===== src/rtl/io_pad_ctrl_pkg.sv =====
// ---------------------------------------------------------------------------
// io_pad_ctrl_pkg
// Shared constants and types for the Wishbone pad controller:
//   - byte offsets of the registers inside the 256-byte window
//   - ID register magic value
//   - register reset values (truncated to N_PADS at the point of use)
//   - Wishbone slave FSM state type
//   - byte-enable expansion helper
// ---------------------------------------------------------------------------
package io_pad_ctrl_pkg;

  localparam logic [7:0] OFF_MODE     = 8'h00;
  localparam logic [7:0] OFF_OUT      = 8'h04;
  localparam logic [7:0] OFF_OEB      = 8'h08;
  localparam logic [7:0] OFF_IN       = 8'h0C;
  localparam logic [7:0] OFF_RISE_EN  = 8'h10;
  localparam logic [7:0] OFF_FALL_EN  = 8'h14;
  localparam logic [7:0] OFF_IRQ_STAT = 8'h18;
  localparam logic [7:0] OFF_ID       = 8'h1C;

  localparam logic [15:0] ID_MAGIC = 16'h10C0;

  localparam logic [31:0] MODE_RST     = 32'h0000_0000;
  localparam logic [31:0] OUT_RST      = 32'h0000_0000;
  localparam logic [31:0] OEB_RST      = 32'hFFFF_FFFF;
  localparam logic [31:0] RISE_EN_RST  = 32'h0000_0000;
  localparam logic [31:0] FALL_EN_RST  = 32'h0000_0000;
  localparam logic [31:0] IRQ_STAT_RST = 32'h0000_0000;

  typedef enum logic {
    WB_IDLE = 1'b0,
    WB_ACK  = 1'b1
  } wb_state_e;

  // Expand the four Wishbone byte enables into a 32-bit bit mask.
  function automatic logic [31:0] byte_mask(input logic [3:0] sel);
    return {{8{sel[3]}}, {8{sel[2]}}, {8{sel[1]}}, {8{sel[0]}}};
  endfunction

endpackage


===== src/rtl/io_pad_ctrl_if.sv =====
// ---------------------------------------------------------------------------
// io_pad_ctrl_if
// Wishbone classic slave bundle for the pad controller.
//   wbs_cyc_i/stb_i/we_i  : cycle, strobe, write enable (master -> slave)
//   wbs_sel_i[3:0]        : byte enables
//   wbs_adr_i[31:0]       : byte address
//   wbs_dat_i[31:0]       : write data
//   wbs_ack_o             : one-cycle transfer acknowledge (slave -> master)
//   wbs_dat_o[31:0]       : read data, valid while ack is high, else 0
// ---------------------------------------------------------------------------
interface io_pad_ctrl_if;
  logic        wbs_cyc_i;
  logic        wbs_stb_i;
  logic        wbs_we_i;
  logic [3:0]  wbs_sel_i;
  logic [31:0] wbs_adr_i;
  logic [31:0] wbs_dat_i;
  logic        wbs_ack_o;
  logic [31:0] wbs_dat_o;

  modport master (
    output wbs_cyc_i, wbs_stb_i, wbs_we_i, wbs_sel_i, wbs_adr_i, wbs_dat_i,
    input  wbs_ack_o, wbs_dat_o
  );

  modport slave (
    input  wbs_cyc_i, wbs_stb_i, wbs_we_i, wbs_sel_i, wbs_adr_i, wbs_dat_i,
    output wbs_ack_o, wbs_dat_o
  );
endinterface


===== src/rtl/io_edge_sync.sv =====
// ---------------------------------------------------------------------------
// io_edge_sync
// One pad input: SYNC_STAGES-deep synchroniser, a previous-value flop on the
// last stage, and single-cycle rise/fall strobes derived from them.
//   clk, rst : clock, synchronous active-high reset
//   pad_i    : asynchronous pad input
//   sync_o   : synchronised pad value (last stage)
//   rise_o   : last stage went 0 -> 1
//   fall_o   : last stage went 1 -> 0
// ---------------------------------------------------------------------------
module io_edge_sync #(
  parameter int SYNC_STAGES = 2
) (
  input  logic clk,
  input  logic rst,
  input  logic pad_i,
  output logic sync_o,
  output logic rise_o,
  output logic fall_o
);

  logic [SYNC_STAGES-1:0] sync_q, sync_d;
  logic                   prev_q, prev_d;

  always_comb begin
    sync_d = {sync_q[SYNC_STAGES-2:0], pad_i};
    prev_d = sync_q[SYNC_STAGES-1];
  end

  // NOTE: non-blocking assignments keep every flop sampling pre-edge values,
  // so the chain shifts one stage per clock instead of collapsing.
  always_ff @(posedge clk) begin
    if (rst) begin
      sync_q <= '0;
      prev_q <= 1'b0;
    end else begin
      sync_q <= sync_d;
      prev_q <= prev_d;
    end
  end

  assign sync_o = sync_q[SYNC_STAGES-1];
  assign rise_o = sync_q[SYNC_STAGES-1] & ~prev_q;
  assign fall_o = ~sync_q[SYNC_STAGES-1] & prev_q;

endmodule


===== src/rtl/io_pad_ctrl.sv =====
// ---------------------------------------------------------------------------
// io_pad_ctrl
// Wishbone-programmable controller for N_PADS GPIO pads. Each pad is either
// passed through from the core or driven from the OUT/OEB registers. Pad
// inputs are synchronised and rising/falling edges latch into IRQ_STAT (W1C).
//   wb_clk_i, wb_rst_i : clock, synchronous active-high reset
//   wb                 : Wishbone classic slave (io_pad_ctrl_if.slave)
//   pad_in             : from pads
//   pad_out, pad_oeb   : to pads (oeb 1 = output disabled)
//   core_out, core_oeb : drive requested by the core in passthrough mode
//   core_in            : pad_in forwarded to the core, unregistered
//   irq                : OR of all IRQ_STAT bits
// ---------------------------------------------------------------------------
module io_pad_ctrl
  import io_pad_ctrl_pkg::*;
#(
  parameter int          N_PADS      = 16,
  parameter logic [31:0] BASE_ADR    = 32'h3000_0000,
  parameter int          SYNC_STAGES = 2
) (
  input  logic              wb_clk_i,
  input  logic              wb_rst_i,
  io_pad_ctrl_if.slave      wb,
  input  logic [N_PADS-1:0] pad_in,
  output logic [N_PADS-1:0] pad_out,
  output logic [N_PADS-1:0] pad_oeb,
  input  logic [N_PADS-1:0] core_out,
  input  logic [N_PADS-1:0] core_oeb,
  output logic [N_PADS-1:0] core_in,
  output logic              irq
);

  typedef logic [N_PADS-1:0] pad_vec_t;

  wb_state_e   state_q, state_d;
  logic [31:0] dat_q, dat_d;

  pad_vec_t mode_q, mode_d;
  pad_vec_t out_q, out_d;
  pad_vec_t oeb_q, oeb_d;
  pad_vec_t rise_en_q, rise_en_d;
  pad_vec_t fall_en_q, fall_en_d;
  pad_vec_t irq_stat_q, irq_stat_d;

  pad_vec_t    in_sync, rise, fall, irq_set, w1c, wr_mask, wr_data;
  logic [31:0] sel_bytes, rdata;
  logic [7:0]  reg_off;
  logic        hit, access, wr_en;
  logic        unused_bits;

  function automatic pad_vec_t merge(input pad_vec_t old, input pad_vec_t d,
                                     input pad_vec_t m);
    return (old & ~m) | (d & m);
  endfunction

  // -------------------------------------------------------------------------
  // Address decode. Only one access per ACK pulse: while in WB_ACK a still
  // asserted strobe is ignored, which forces an idle cycle between acks.
  // -------------------------------------------------------------------------
  assign hit       = wb.wbs_cyc_i & wb.wbs_stb_i &
                     (wb.wbs_adr_i[31:8] == BASE_ADR[31:8]);
  assign access    = hit & (state_q == WB_IDLE);
  assign wr_en     = access & wb.wbs_we_i;
  assign reg_off   = {wb.wbs_adr_i[7:2], 2'b00};
  assign sel_bytes = byte_mask(wb.wbs_sel_i);
  assign wr_mask   = sel_bytes[N_PADS-1:0];
  assign wr_data   = wb.wbs_dat_i[N_PADS-1:0];

  // Byte lanes and bits beyond N_PADS carry no state.
  assign unused_bits = ^{wb.wbs_adr_i[1:0], wb.wbs_dat_i, sel_bytes};

  // -------------------------------------------------------------------------
  // Per-pad synchronisers and edge detectors.
  // -------------------------------------------------------------------------
  for (genvar i = 0; i < N_PADS; i++) begin : g_pad
    io_edge_sync #(.SYNC_STAGES(SYNC_STAGES)) u_sync (
      .clk    (wb_clk_i),
      .rst    (wb_rst_i),
      .pad_i  (pad_in[i]),
      .sync_o (in_sync[i]),
      .rise_o (rise[i]),
      .fall_o (fall[i])
    );
  end

  assign irq_set = (rise & rise_en_q) | (fall & fall_en_q);

  // -------------------------------------------------------------------------
  // Register file write path. IN, ID and unmapped offsets fall into default.
  // -------------------------------------------------------------------------
  always_comb begin
    mode_d    = mode_q;
    out_d     = out_q;
    oeb_d     = oeb_q;
    rise_en_d = rise_en_q;
    fall_en_d = fall_en_q;
    w1c       = '0;
    if (wr_en) begin
      case (reg_off)
        OFF_MODE:     mode_d    = merge(mode_q, wr_data, wr_mask);
        OFF_OUT:      out_d     = merge(out_q, wr_data, wr_mask);
        OFF_OEB:      oeb_d     = merge(oeb_q, wr_data, wr_mask);
        OFF_RISE_EN:  rise_en_d = merge(rise_en_q, wr_data, wr_mask);
        OFF_FALL_EN:  fall_en_d = merge(fall_en_q, wr_data, wr_mask);
        OFF_IRQ_STAT: w1c       = wr_data & wr_mask;
        default: ;
      endcase
    end
    // Clear first, then set, so a new edge in the same cycle survives.
    irq_stat_d = (irq_stat_q & ~w1c) | irq_set;
  end

  // -------------------------------------------------------------------------
  // Read mux, sampled into dat_q on the ack edge.
  // -------------------------------------------------------------------------
  always_comb begin
    rdata = '0;
    case (reg_off)
      OFF_MODE:     rdata[N_PADS-1:0] = mode_q;
      OFF_OUT:      rdata[N_PADS-1:0] = out_q;
      OFF_OEB:      rdata[N_PADS-1:0] = oeb_q;
      OFF_IN:       rdata[N_PADS-1:0] = in_sync;
      OFF_RISE_EN:  rdata[N_PADS-1:0] = rise_en_q;
      OFF_FALL_EN:  rdata[N_PADS-1:0] = fall_en_q;
      OFF_IRQ_STAT: rdata[N_PADS-1:0] = irq_stat_q;
      OFF_ID:       rdata             = {ID_MAGIC, 8'd0, 8'(N_PADS)};
      default: ;
    endcase
  end

  // -------------------------------------------------------------------------
  // Wishbone FSM: IDLE -> ACK on a selected strobe, ACK -> IDLE always.
  // -------------------------------------------------------------------------
  always_comb begin
    // NOTE: every variable gets a default before the case, so no path leaves
    // it unassigned and no latch is inferred.
    state_d = state_q;
    dat_d   = '0;
    case (state_q)
      WB_IDLE: begin
        if (hit) begin
          state_d = WB_ACK;
          if (!wb.wbs_we_i) dat_d = rdata;
        end
      end
      WB_ACK:  state_d = WB_IDLE;
      default: state_d = WB_IDLE;
    endcase
  end

  always_ff @(posedge wb_clk_i) begin
    if (wb_rst_i) begin
      state_q    <= WB_IDLE;
      dat_q      <= '0;
      mode_q     <= MODE_RST[N_PADS-1:0];
      out_q      <= OUT_RST[N_PADS-1:0];
      oeb_q      <= OEB_RST[N_PADS-1:0];
      rise_en_q  <= RISE_EN_RST[N_PADS-1:0];
      fall_en_q  <= FALL_EN_RST[N_PADS-1:0];
      irq_stat_q <= IRQ_STAT_RST[N_PADS-1:0];
    end else begin
      state_q    <= state_d;
      dat_q      <= dat_d;
      mode_q     <= mode_d;
      out_q      <= out_d;
      oeb_q      <= oeb_d;
      rise_en_q  <= rise_en_d;
      fall_en_q  <= fall_en_d;
      irq_stat_q <= irq_stat_d;
    end
  end

  assign wb.wbs_ack_o = (state_q == WB_ACK);
  assign wb.wbs_dat_o = dat_q;

  // -------------------------------------------------------------------------
  // Pad mux and core-side outputs.
  // -------------------------------------------------------------------------
  assign pad_out = (mode_q & out_q) | (~mode_q & core_out);
  assign pad_oeb = (mode_q & oeb_q) | (~mode_q & core_oeb);
  assign core_in = pad_in;
  assign irq     = |irq_stat_q;

endmodule


===== src/flat_wrapper.sv =====
// flat-port wrapper written by rule: the top's interface ports become plain ports
module io_pad_ctrl_flat import io_pad_ctrl_pkg::*;
#(
  parameter int          N_PADS      = 16,
  parameter logic [31:0] BASE_ADR    = 32'h3000_0000,
  parameter int          SYNC_STAGES = 2
)
  (wb_clk_i, wb_rst_i, pad_in, pad_out, pad_oeb, core_out, core_oeb, core_in, irq, wb_wbs_cyc_i, wb_wbs_stb_i, wb_wbs_we_i, wb_wbs_sel_i, wb_wbs_adr_i, wb_wbs_dat_i, wb_wbs_ack_o, wb_wbs_dat_o);
  io_pad_ctrl_if wb_i ();
  input  logic wb_clk_i;
  input  logic wb_rst_i;
  input  logic [N_PADS-1:0] pad_in;
  output logic [N_PADS-1:0] pad_out;
  output logic [N_PADS-1:0] pad_oeb;
  input  logic [N_PADS-1:0] core_out;
  input  logic [N_PADS-1:0] core_oeb;
  output logic [N_PADS-1:0] core_in;
  output logic irq;
  input wire logic [$bits(wb_i.wbs_cyc_i)-1:0] wb_wbs_cyc_i;
  input wire logic [$bits(wb_i.wbs_stb_i)-1:0] wb_wbs_stb_i;
  input wire logic [$bits(wb_i.wbs_we_i)-1:0] wb_wbs_we_i;
  input wire logic [$bits(wb_i.wbs_sel_i)-1:0] wb_wbs_sel_i;
  input wire logic [$bits(wb_i.wbs_adr_i)-1:0] wb_wbs_adr_i;
  input wire logic [$bits(wb_i.wbs_dat_i)-1:0] wb_wbs_dat_i;
  output wire logic [$bits(wb_i.wbs_ack_o)-1:0] wb_wbs_ack_o;
  output wire logic [$bits(wb_i.wbs_dat_o)-1:0] wb_wbs_dat_o;
  assign wb_i.wbs_cyc_i = wb_wbs_cyc_i;
  assign wb_i.wbs_stb_i = wb_wbs_stb_i;
  assign wb_i.wbs_we_i = wb_wbs_we_i;
  assign wb_i.wbs_sel_i = wb_wbs_sel_i;
  assign wb_i.wbs_adr_i = wb_wbs_adr_i;
  assign wb_i.wbs_dat_i = wb_wbs_dat_i;
  assign wb_wbs_ack_o = wb_i.wbs_ack_o;
  assign wb_wbs_dat_o = wb_i.wbs_dat_o;
  io_pad_ctrl #(.N_PADS(N_PADS), .BASE_ADR(BASE_ADR), .SYNC_STAGES(SYNC_STAGES)) u_core (.wb_clk_i(wb_clk_i), .wb_rst_i(wb_rst_i), .wb(wb_i), .pad_in(pad_in), .pad_out(pad_out), .pad_oeb(pad_oeb), .core_out(core_out), .core_oeb(core_oeb), .core_in(core_in), .irq(irq));
endmodule

===== config.mk =====
export PLATFORM = asap7
export DESIGN_NAME = io_pad_ctrl_flat
export DESIGN_NICKNAME = d
export VERILOG_FILES = /design/src/rtl/io_pad_ctrl_pkg.sv /design/src/rtl/io_pad_ctrl_if.sv /design/src/rtl/io_edge_sync.sv /design/src/rtl/io_pad_ctrl.sv /design/src/flat_wrapper.sv
export SDC_FILE = /design/constraint.sdc
export NUM_CORES = 1
export LEC_CHECK = 0
export ABC_AREA = 1
export BUFFER_PORTS_ARGS = -buffer_cell BUFx2_ASAP7_75t_R
export CELL_PAD_IN_SITES_DETAIL_PLACEMENT = 0
export CELL_PAD_IN_SITES_GLOBAL_PLACEMENT = 1
export CORE_MARGIN = 3
export CORE_UTILIZATION = 40
export CORNER = WC
export DETAILED_ROUTE_END_ITERATION = 8
export PLACE_DENSITY_LB_ADDON = 0.2
export SKIP_CTS_REPAIR_TIMING = 1
export SYNTH_ARGS = -nofsm -noshare
export SYNTH_HDL_FRONTEND = slang
export SYNTH_SLANG_ARGS = --single-unit

===== constraint.sdc =====
# times in ps, capacitances in fF
create_clock -name wb_clk_i -period 340 [get_ports wb_clk_i]
set_input_delay 51 -clock wb_clk_i [delete_from_list [all_inputs] [get_ports wb_clk_i]]
set_output_delay 51 -clock wb_clk_i [all_outputs]
set_load 2 [all_outputs]

==> qor.csv, run 1 <==
stage;metric;value;unit
outcome;status;finished with violations;
outcome;failing checks;negative setup slack;
job;Max-Cap Viols;0;
route;1st-iter DRT viols;117;
floorplan;I/O Pins;203;
critical_path;nature of the critical path endpoint;primary output;
route;drt wl/cell;2.50;um
power_and_ir_drop;maximum VDD drop;0.00356;V
clock_network;Sink Count;162;
synth;top-count cell post-synth;DFFHQNx1;
clock_network;deepest clock path buffer count;2;
placed_design;port bufs;169;
clock_network;Clock H-tree levels;4;
clock_network;CTS Buf Count;17;
floorplan;core area;332;um^2
route;via count;9853;
synth;Synth Instances;1061;
timing;final worst setup slack;-101;ps
grt;GRT Total Usage;0.0723;
floorplan;Die Y;24.4;um
route;antenna viol nets, final;0;
critical_path;WP data required;289;ps
route;DR pass1 iterations;4;
floorplan;Initial Util;0.408;
finish;Area Overhead vs Synth;24.1;%
power_and_ir_drop;P_leak;2160;nW
clock_network;clock latency at the later pin of the worst-skew pair;128;ps
hold_path;Worst Hold End;u_core.oeb_q[0];
grt;grt ovf;0;
synth;syn_area_per_cell;0.128;um^2
timing;Final Hold Fails;0;
placed_design;Post-DP Area;153;um^2
power_and_ir_drop;power consumption;1.03;mW
timing;Fin Setup TNS;-1243;ps
clock_network;TritonCTS clock tree;done;
timing;clock skew;8.56;ps
synth;largest cells by area after synthesis;DFFHQNx1 35%, OAI21x1 9.0%, AOI21x1 8.8%;
critical_path;R2R cell count;7;
timing;f_max;2270;MHz
timing;final period utilization;1.30;
timing;relative slew slack;0.300;
critical_path;R2R Path Start;u_core.wb.wbs_ack_o;
hold_path;HP Start;wb_wbs_dat_i[0];
placed_design;gpl congestion;0.550;
synth;FFs w/ async S/R, synth;0;
timing;Setup-failing EPs final;33;
timing;pin slew with the least headroom to its limit;224;ps
timing;Final min period;441;ps
synth;area share of the largest cell type after synthesis;0.349;
timing;RSZ-0062 raised after global routing;true;
critical_path;Worst Path Max Fanout;3;
critical_path;Reg2Reg Capture Point;u_core.rise_en_q[5];
route;vias per cell;6.70;
route;DRC;0;
placed_design;post-place setup slack;-59.5;ps
power_and_ir_drop;Power Density;6130;nW/um^2
floorplan;Die X;24.4;um
route;Total Wirelength;3680;um
floorplan;Die Footprint;596;um^2
hold_path;WHS Path Cells;4;
critical_path;r2r setup slk;3;ps
finish;final core occ;0.506;
timing;Slew Limit Fails;0;
synth;post-synth cell types;33;
synth;Synth top cells by count;162 x DFFHQNx1, 140 x INVx1, 118 x NOR2x1;
grt;first-pass GRT wire length;5300;um
grt;largest net degree at the start of global routing;51;
clock_network;clk slew on worst S/H paths;27;ps
critical_path;startpoint types;flip-flop;
synth;Yosys warnings;1;
finish;final instance area;168;um^2
grt;vias in the first global route;8894;
synth;register area share after synthesis;0.349;
clock_network;clock root buffer;BUFx4;
hold_path;Hold Crit Class;primary input to flip-flop;
finish;Total Nets Final;1444;
critical_path;critical path data arrival time;390;ps
placed_design;hpwl dp;2870;um
synth;Seq cells post-synth;162;
critical_path;WS Path Type;flip-flop to primary output;
finish;ant diodes;0;
synth;dominant synthesized flop cell;DFFHQNx1;
synth;synthesized area;135;um^2
finish;share of cells above drive strength 1;0.327;
floorplan;FP Rows;67;
synth;Synth area leader;DFFHQNx1;
-- metrics by stage --
stage | hold slack, ps | std cells
6_report | 3.12 | 1470
5_1_grt | 0.343 | 1470
4_1_cts | -49.1 | 1386
3_5_place_dp | 72.3 | 1354
3_3_place_gp | 71.7 | 1354
2_1_floorplan | 61.9 | 1073
-- state kept, by name, summed over array words and instances, names as in the netlist --
signal,cells
u_core.g_pad.u_sync.prev_q,16
u_core.oeb_q,16
u_core.rise_en_q,16
u_core.fall_en_q,16
u_core.wb.wbs_dat_o,17
u_core.irq_stat_q,16
u_core.out_q,16
u_core.g_pad.u_sync.sync_q,32
u_core.wb.wbs_ack_o,1
u_core.mode_q,16
-- cells by family after synthesis --
| logic type | share of synthesized area |
|---|---|
| buffers and inverters | 0.116 |
| other | 0.000323 |
| and+or+nand+nor | 0.270 |
| AOI/OAI and AO/OA | 0.265 |
| DFF | 0.349 |
-- worst max path at each step --
stage	to	startpoint	depth (start not counted)	slack (ps)
after floorplan	u_core.out_q[6]	wb_wbs_adr_i[6]	9	-31
after global placement	u_core.out_q[11]	wb_wbs_cyc_i	10	-55
after detailed placement	u_core.out_q[15]	wb_wbs_cyc_i	10	-59
after CTS	irq	u_core.irq_stat_q[10]	4	-114
after global routing	irq	u_core.irq_stat_q[10]	4	-117
final	irq	u_core.irq_stat_q[10]	4	-101
-- report_power, final --
part           internal (mW)  total (mW)  switching [mW]
logic                 0.0499       0.118          0.0667
clock network          0.266       0.456           0.189
registers              0.451       0.457         0.00579
-- routing by layer --
metal / GRT usage / share of wire / wire length (um) / vias up
M6: 0 / 0 / 0 / 0
M1: - / - / - / 3907
M2: 0.170 / 0.41 / 1510 / 5320
M4: 0.0343 / 0.11 / 405 / 129
M7: 0 / 0 / 0 / -
M3: 0.121 / 0.42 / 1530 / 497
M5: 0.0312 / 0.062 / 229 / 0
-- area by class of cell --
class	count	area, um^2
Tap cell	134	3.91
Timing Repair Buffer	333	28.8
Fill cell	1799	164
Inverter	147	6.66
Sequential cell	162	47.2
Clock inverter	9	1.34
Multi-Input combinational cell	649	74.4
Clock buffer	23	5.16
Tie cell	13	0.569
-- cells in the final DEF, fill, tap and decap left out, drive strengths merged, types with 4 or more instances in the layout --
cell    instances
OR2             4
OAI21         104
AO21           64
AND2           23
AND3           19
AOI21         102
INV           154
NAND3          73
NOR3            4
TIELO          13
NOR2          129
NAND2          76
DFFHQN        162
AOI22          43
BUF           356
-- worst max-delay path, stage by stage, from the launching register on --
cell	delay [ps]
DFFHQNx1	92
AND4x1	51
AND5x1	64
NAND2x1	23
BUFx3	33
Power figures use the tool's default switching activity.
==> inputs of run 2 (changes only) <==
--- a/config.mk
+++ b/config.mk
@@ -5,12 +5,12 @@
 export SDC_FILE = /design/constraint.sdc
 export NUM_CORES = 1
 export LEC_CHECK = 0
-export ABC_AREA = 1
+export ABC_AREA = 0
 export BUFFER_PORTS_ARGS = -buffer_cell BUFx2_ASAP7_75t_R
 export CELL_PAD_IN_SITES_DETAIL_PLACEMENT = 0
 export CELL_PAD_IN_SITES_GLOBAL_PLACEMENT = 1
 export CORE_MARGIN = 3
-export CORE_UTILIZATION = 40
+export CORE_UTILIZATION = 39
 export CORNER = WC
 export DETAILED_ROUTE_END_ITERATION = 8
 export PLACE_DENSITY_LB_ADDON = 0.2
==> qor.csv, run 2 <==
stage;metric;value;unit;change
timing;RSZ-0062 raised after global routing;true;;
timing;relative slew slack;0.421;;+0.121
critical_path;WP data required;458;ps;+169 ps
synth;largest cells by area after synthesis;DFFHQNx1 40%, OAI21x1 9.3%, BUFx2 6.7%;;
finish;Top reg by flops;u_core.g_pad.u_sync.sync_q;;
clock_network;Sink Count;162;;unchanged
floorplan;core area;296;um^2;-11%
finish;most common cell after layout, fill and taps aside;BUFx2;;
grt;vias in the first global route;7658;;-14%
synth;register area share after synthesis;0.397;;+0.0488
synth;area share of the largest cell type after synthesis;0.397;;+0.0488
critical_path;slowest stage cell, crit path;OR5x1;;
floorplan;FP Rows;63;;-6.0%
placed_design;gpl congestion;0.554;;+0.71%
critical_path;nature of the critical path endpoint;flip-flop;;
synth;Synth area leader;DFFHQNx1;;
synth;Synth Instances;889;;-16%
clock_network;Clock H-tree levels;4;;unchanged
floorplan;I/O Pins;203;;unchanged
timing;Final Hold Slack;5.47;ps;+2.35 ps
critical_path;CP cell instances;INVx1, OR4x1, OR5x1, BUFx6f, BUFx12f, BUFx12f, OR3x1, AO21x1;;
route;drt wl/cell;2.53;um;+0.96%
finish;Total Nets Final;1246;;-14%
grt;largest net degree at the start of global routing;49;;-3.9%
route;via count;8842;;-10%
outcome;status;finished with violations;;
outcome;failing checks;negative setup slack;;
synth;FFs w/ async S/R, synth;0;;unchanged
clock_network;clock latency at the later pin of the worst-skew pair;127;ps;about the same
route;vias per cell;7.00;;+4.4%
synth;Yosys warnings;1;;unchanged
synth;Synth top cells by count;162 x DFFHQNx1, 109 x BUFx2, 95 x OAI21x1;;
finish;number of flip-flops in the largest register;32;;unchanged
timing;pin slew with the least headroom to its limit;185;ps;-38.6 ps
critical_path;r2r setup slk;-96;ps;-99 ps
synth;syn_area_per_cell;0.134;um^2;+4.7%
timing;Final Hold Fails;0;;unchanged
route;Total Wirelength;3190;um;-13%
clock_network;CTS Buf Count;17;;unchanged
finish;# fillers;1501;;-17%
finish;final core occ;0.504;;-0.00191
synth;synthesized area;119;um^2;-12%
power_and_ir_drop;Comb power frac;0.075;;-0.040
floorplan;Die Footprint;550;um^2;-7.6%
synth;dominant synthesized flop cell;DFFHQNx1;;
job;Max-Cap Viols;0;;unchanged
critical_path;Crit path largest cell delay;84;ps;-8 ps
finish;Area Overhead vs Synth;25.5;%;
power_and_ir_drop;Switch Pwr;227;uW;-13%
placed_design;hpwl dp;2360;um;-18%
grt;GRT Total Usage;0.0658;;-0.00653
timing;clock skew;9.81;ps;+1.26 ps
route;DR pass1 iterations;4;;unchanged
critical_path;WS Path Type;flip-flop to flip-flop;;
synth;post-synth cell types;29;;-12%
critical_path;critical path data arrival time;554;ps;+163 ps
clock_network;clock root buffer;BUFx4;;
power_and_ir_drop;maximum VDD drop;0.00264;V;-26%
timing;final period utilization;1.28;;-0.0171
clock_network;TritonCTS clock tree;done;;
critical_path;crit-path most repeated cell;BUFx12f;;
synth;top-count cell post-synth;DFFHQNx1;;
timing;Final min period;436;ps;-5.80 ps
placed_design;port bufs;169;;unchanged
power_and_ir_drop;Power Density;6790;nW/um^2;+11%
floorplan;Initial Util;0.402;;-0.00605
hold_path;Hold Crit Class;primary input to flip-flop;;
route;DRC;0;;unchanged
critical_path;Worst Path Max Fanout;8;;+5
timing;Slew Limit Fails;0;;unchanged
clock_network;deepest clock path buffer count;2;;unchanged
finish;commonest cells after routing, fill and taps aside;271 x BUFx2, 153 x DFFHQNx1, 95 x OAI21x1;;
power_and_ir_drop;switch share;0.224;;-0.0302
timing;Setup-failing EPs final;147;;+350%
timing;final worst setup slack;-95.6;ps;+5.80 ps
grt;grt ovf;0;;unchanged
floorplan;Die X;23.5;um;-3.9%
critical_path;startpoint types;flip-flop;;
synth;Seq cells post-synth;162;;unchanged
clock_network;clk slew on worst S/H paths;26;ps;about the same
power_and_ir_drop;Cell Int Power;784;uW;+2.2%
power_and_ir_drop;Clock power frac;0.478;;+0.036
route;1st-iter DRT viols;155;;+32%
finish;ant diodes;0;;unchanged
timing;Fin Setup TNS;-10165;ps;-8922 ps
grt;first-pass GRT wire length;4540;um;-14%
route;antenna viol nets, final;0;;unchanged
floorplan;Die Y;23.5;um;-3.9%
timing;f_max;2300;MHz;+1.3%
power_and_ir_drop;P_leak;2180;nW;+0.79%
power_and_ir_drop;sequential power share;0.447;;+0.004
finish;share of cells above drive strength 1;0.510;;+0.183
[run 2: worst paths after layout]
path	from	endpoint	cells past startpoint
max	u_core.wb.wbs_ack_o	u_core.oeb_q[1]	8
min	wb_wbs_adr_i[6]	u_core.wb.wbs_dat_o[4]	4
max reg2reg	u_core.wb.wbs_ack_o	u_core.oeb_q[1]	8
min reg2reg	u_core.g_pad[2].u_sync.sync_q[0]	u_core.g_pad[2].u_sync.sync_q[1]	1
[run 2: final cells by class]
cell class | count | area (um^2) | area share
inverter | 73 | 3.22 | 0.0216
sequential | 162 | 47.4 | 0.318
clock inverter | 7 | 1.39 | 0.00929
multi-input combinational | 497 | 55.1 | 0.370
tap | 126 | 3.67 | 0.0246
tie | 13 | 0.569 | 0.00381
timing repair buffer | 361 | 31.9 | 0.214
clock buffer | 25 | 5.82 | 0.0390
[run 2: kinds of logic (layout without fill, tap and decap cells)]
kind of cell,after synthesis,count (layout),synth area share
simple gates,205,205,0.158
flops,162,162,0.397
compound gates,292,292,0.301
other cells,1,13,0.000368
buf+inv,229,466,0.144
[run 2: power by group through the flow]
stage	clock network, mW	registers, mW	logic [mW]
after CTS	0.488	0.453	0.0662
after global routing	0.501	0.453	0.0808
after detailed placement	0	0.468	0.0660
after global placement	0	0.468	0.0661
final	0.484	0.453	0.0761
after floorplan	0	0.467	0.0351
[run 2: metal layers]
layer,routed length [um],global-route usage
M7,0,0
M6,0,0
M5,154,0.0238
M4,400,0.0430
M3,1330,0.112
M2,1310,0.146
[run 2: per-stage QoR]
step | instances | setup WS (ps) | power [mW] | area [um^2]
6_report | 1264 | -95.6 | 1.01 | 149
5_1_grt | 1264 | -109 | 1.03 | 149
4_1_cts | 1157 | -114 | 1.01 | 138
3_5_place_dp | 1125 | -128 | 0.534 | 130
3_3_place_gp | 1125 | -126 | 0.534 | 130
2_1_floorplan | 901 | -111 | 0.503 | 120
[run 2: critical path, delay by kind of cell, from the launching register on]
family                 cells  cell delay (ps)
DFF                        1               79
buffers and inverters      4              121
and+or+nand+nor            3              192
AOI/OAI and AO/OA          1               31
==> inputs of run 3 (changes only) <==
--- a/config.mk
+++ b/config.mk
@@ -10,7 +10,7 @@
 export CELL_PAD_IN_SITES_DETAIL_PLACEMENT = 0
 export CELL_PAD_IN_SITES_GLOBAL_PLACEMENT = 1
 export CORE_MARGIN = 3
-export CORE_UTILIZATION = 39
+export CORE_UTILIZATION = 35
 export CORNER = WC
 export DETAILED_ROUTE_END_ITERATION = 8
 export PLACE_DENSITY_LB_ADDON = 0.2
==> qor.csv, run 3 (synthesis results as in run 2) <==
stage;metric;value;unit;change
timing;relative slew slack;0.443;;+0.0215
clock_network;Clock H-tree levels;4;;unchanged
route;drt wl/cell;2.61;um;+3.2%
finish;most common cell after layout, fill and taps aside;BUFx2;;
power_and_ir_drop;maximum VDD drop;0.00305;V;+15%
finish;Non-Filler Instances;1256;;-0.63%
finish;Top reg by flops;u_core.g_pad.u_sync.sync_q;;
grt;first-pass GRT wire length;4580;um;+0.77%
finish;Total Nets Final;1230;;-1.3%
clock_network;clock latency at the later pin of the worst-skew pair;126;ps;about the same
floorplan;Die Footprint;597;um^2;+8.4%
grt;vias in the first global route;7536;;-1.6%
timing;f_max;2310;MHz;+0.77%
placed_design;cell total after placement;1132;;+0.62%
timing;Fin Setup TNS;-9825;ps;+341 ps
power_and_ir_drop;power consumption;1.01;mW;-0.39%
finish;ant diodes;0;;unchanged
route;DR pass1 iterations;4;;unchanged
timing;final period utilization;1.27;;-0.00975
timing;clock skew;8.24;ps;-1.58 ps
floorplan;core area;332;um^2;+12%
placed_design;hpwl dp;2420;um;+2.6%
finish;number of flip-flops in the largest register;32;;unchanged
critical_path;critical path data arrival time;535;ps;-19 ps
hold_path;HP Start;pad_in[3];;
clock_network;clk slew on worst S/H paths;25;ps;about the same
outcome;failing checks;negative setup slack;;
critical_path;Worst Path Max Fanout;10;;+2
route;M4 WL;403;um;+0.75%
finish;Area Overhead vs Synth;24.2;%;
finish;commonest cells after routing, fill and taps aside;257 x BUFx2, 154 x DFFHQNx1, 95 x OAI21x1;;
floorplan;Die Y;24.4;um;+4.1%
finish;share of cells above drive strength 1;0.500;;-0.00967
timing;Final Hold Fails;0;;unchanged
clock_network;CTS Buf Count;17;;unchanged
grt;GRT Total Usage;0.0625;;-0.00335
timing;Slew Limit Fails;0;;unchanged
timing;pin slew with the least headroom to its limit;178;ps;-6.89 ps
route;DRC;0;;unchanged
outcome;status;finished with violations;;
placed_design;gpl congestion;0.549;;-0.94%
timing;Final Hold Slack;9.11;ps;+3.64 ps
power_and_ir_drop;P_leak;2160;nW;-1.1%
power_and_ir_drop;Power Density;6830;nW/um^2;+0.64%
critical_path;critical path launch point;u_core.wb.wbs_ack_o;;
hold_path;Hold Crit Class;primary input to flip-flop;;
placed_design;port bufs;169;;unchanged
clock_network;clock root buffer;BUFx4;;
finish;# fillers;1693;;+13%
timing;Setup-failing EPs final;144;;-2.0%
job;Max-Cap Viols;0;;unchanged
critical_path;WP data required;443;ps;-15 ps
clock_network;TritonCTS clock tree;done;;
timing;final worst setup slack;-92.3;ps;+3.31 ps
route;Total Wirelength;3270;um;+2.5%
clock_network;Sink Count;162;;unchanged
critical_path;R2R Path Start;u_core.wb.wbs_ack_o;;
critical_path;startpoint types;flip-flop;;
grt;grt ovf;0;;unchanged
route;M3 routed WL;1370;um;+2.8%
route;1st-iter DRT viols;189;;+22%
critical_path;WS Path Type;flip-flop to flip-flop;;
timing;RSZ-0062 raised after global routing;true;;
floorplan;I/O Pins;203;;unchanged
floorplan;FP Rows;67;;+6.3%
critical_path;nature of the critical path endpoint;flip-flop;;
timing;Final min period;432;ps;-3.31 ps
route;via count;8700;;-1.6%
finish;final core occ;0.444;;-0.0598
route;M2 WL;1350;um;+3.0%
grt;largest net degree at the start of global routing;49;;unchanged
floorplan;Die X;24.4;um;+4.1%
finish;final instance area;148;um^2;-1.0%
placed_design;post-place setup slack;-127;ps;+1.41 ps
clock_network;deepest clock path buffer count;2;;unchanged
route;vias per cell;6.93;;-0.98%
floorplan;Initial Util;0.358;;-0.0440
route;antenna viol nets, final;0;;unchanged
placed_design;Post-DP Area;131;um^2;+0.30%
-- run 3: cell type report --
| class | count | area [um^2] | share of cell area |
|---|---|---|---|
| Clock inverter | 6 | 0.510 | 0.00346 |
| Sequential cell | 162 | 47.4 | 0.321 |
| Clock buffer | 26 | 6.07 | 0.0411 |
| Timing Repair Buffer | 345 | 30.9 | 0.210 |
| Inverter | 73 | 3.22 | 0.0218 |
| Tap cell | 134 | 3.91 | 0.0265 |
| Multi-Input combinational cell | 497 | 55.0 | 0.373 |
| Tie cell | 13 | 0.569 | 0.00385 |
-- run 3: metal layers --
metal	global-route usage	share of wire
M7	0	0
M6	0	0
M5	0.0228	0.048
M4	0.0409	0.12
M3	0.105	0.42
M2	0.140	0.41
-- run 3: critical path: stages (launching register included) --
cell and delay [ps]:
DFFHQNx1 78, INVx1 19, OR4x1 63, OR5x1 90, BUFx6f 51, BUFx12f 40, OAI21x1 18, OA211x2 42
-- run 3: report_power, final --
| part | switching [mW] | internal (mW) | total, mW | leakage, nW |
|---|---|---|---|---|
| sequential | 0.00390 | 0.449 | 0.453 | 433 |
| clock | 0.175 | 0.304 | 0.479 | 136 |
| combinational | 0.0364 | 0.0383 | 0.0763 | 1590 |
-- run 3: path summary, 6_finish.rpt --
kind                                                           to  slack [ps]  cells after the start
worst min-delay path             u_core.g_pad[3].u_sync.sync_q[0]           9                      4
worst max-delay path                             u_core.mode_q[6]         -92                      7
worst min register to register  u_core.g_pad[15].u_sync.sync_q[1]          65                      1
worst max register to register                   u_core.mode_q[6]         -92                      7
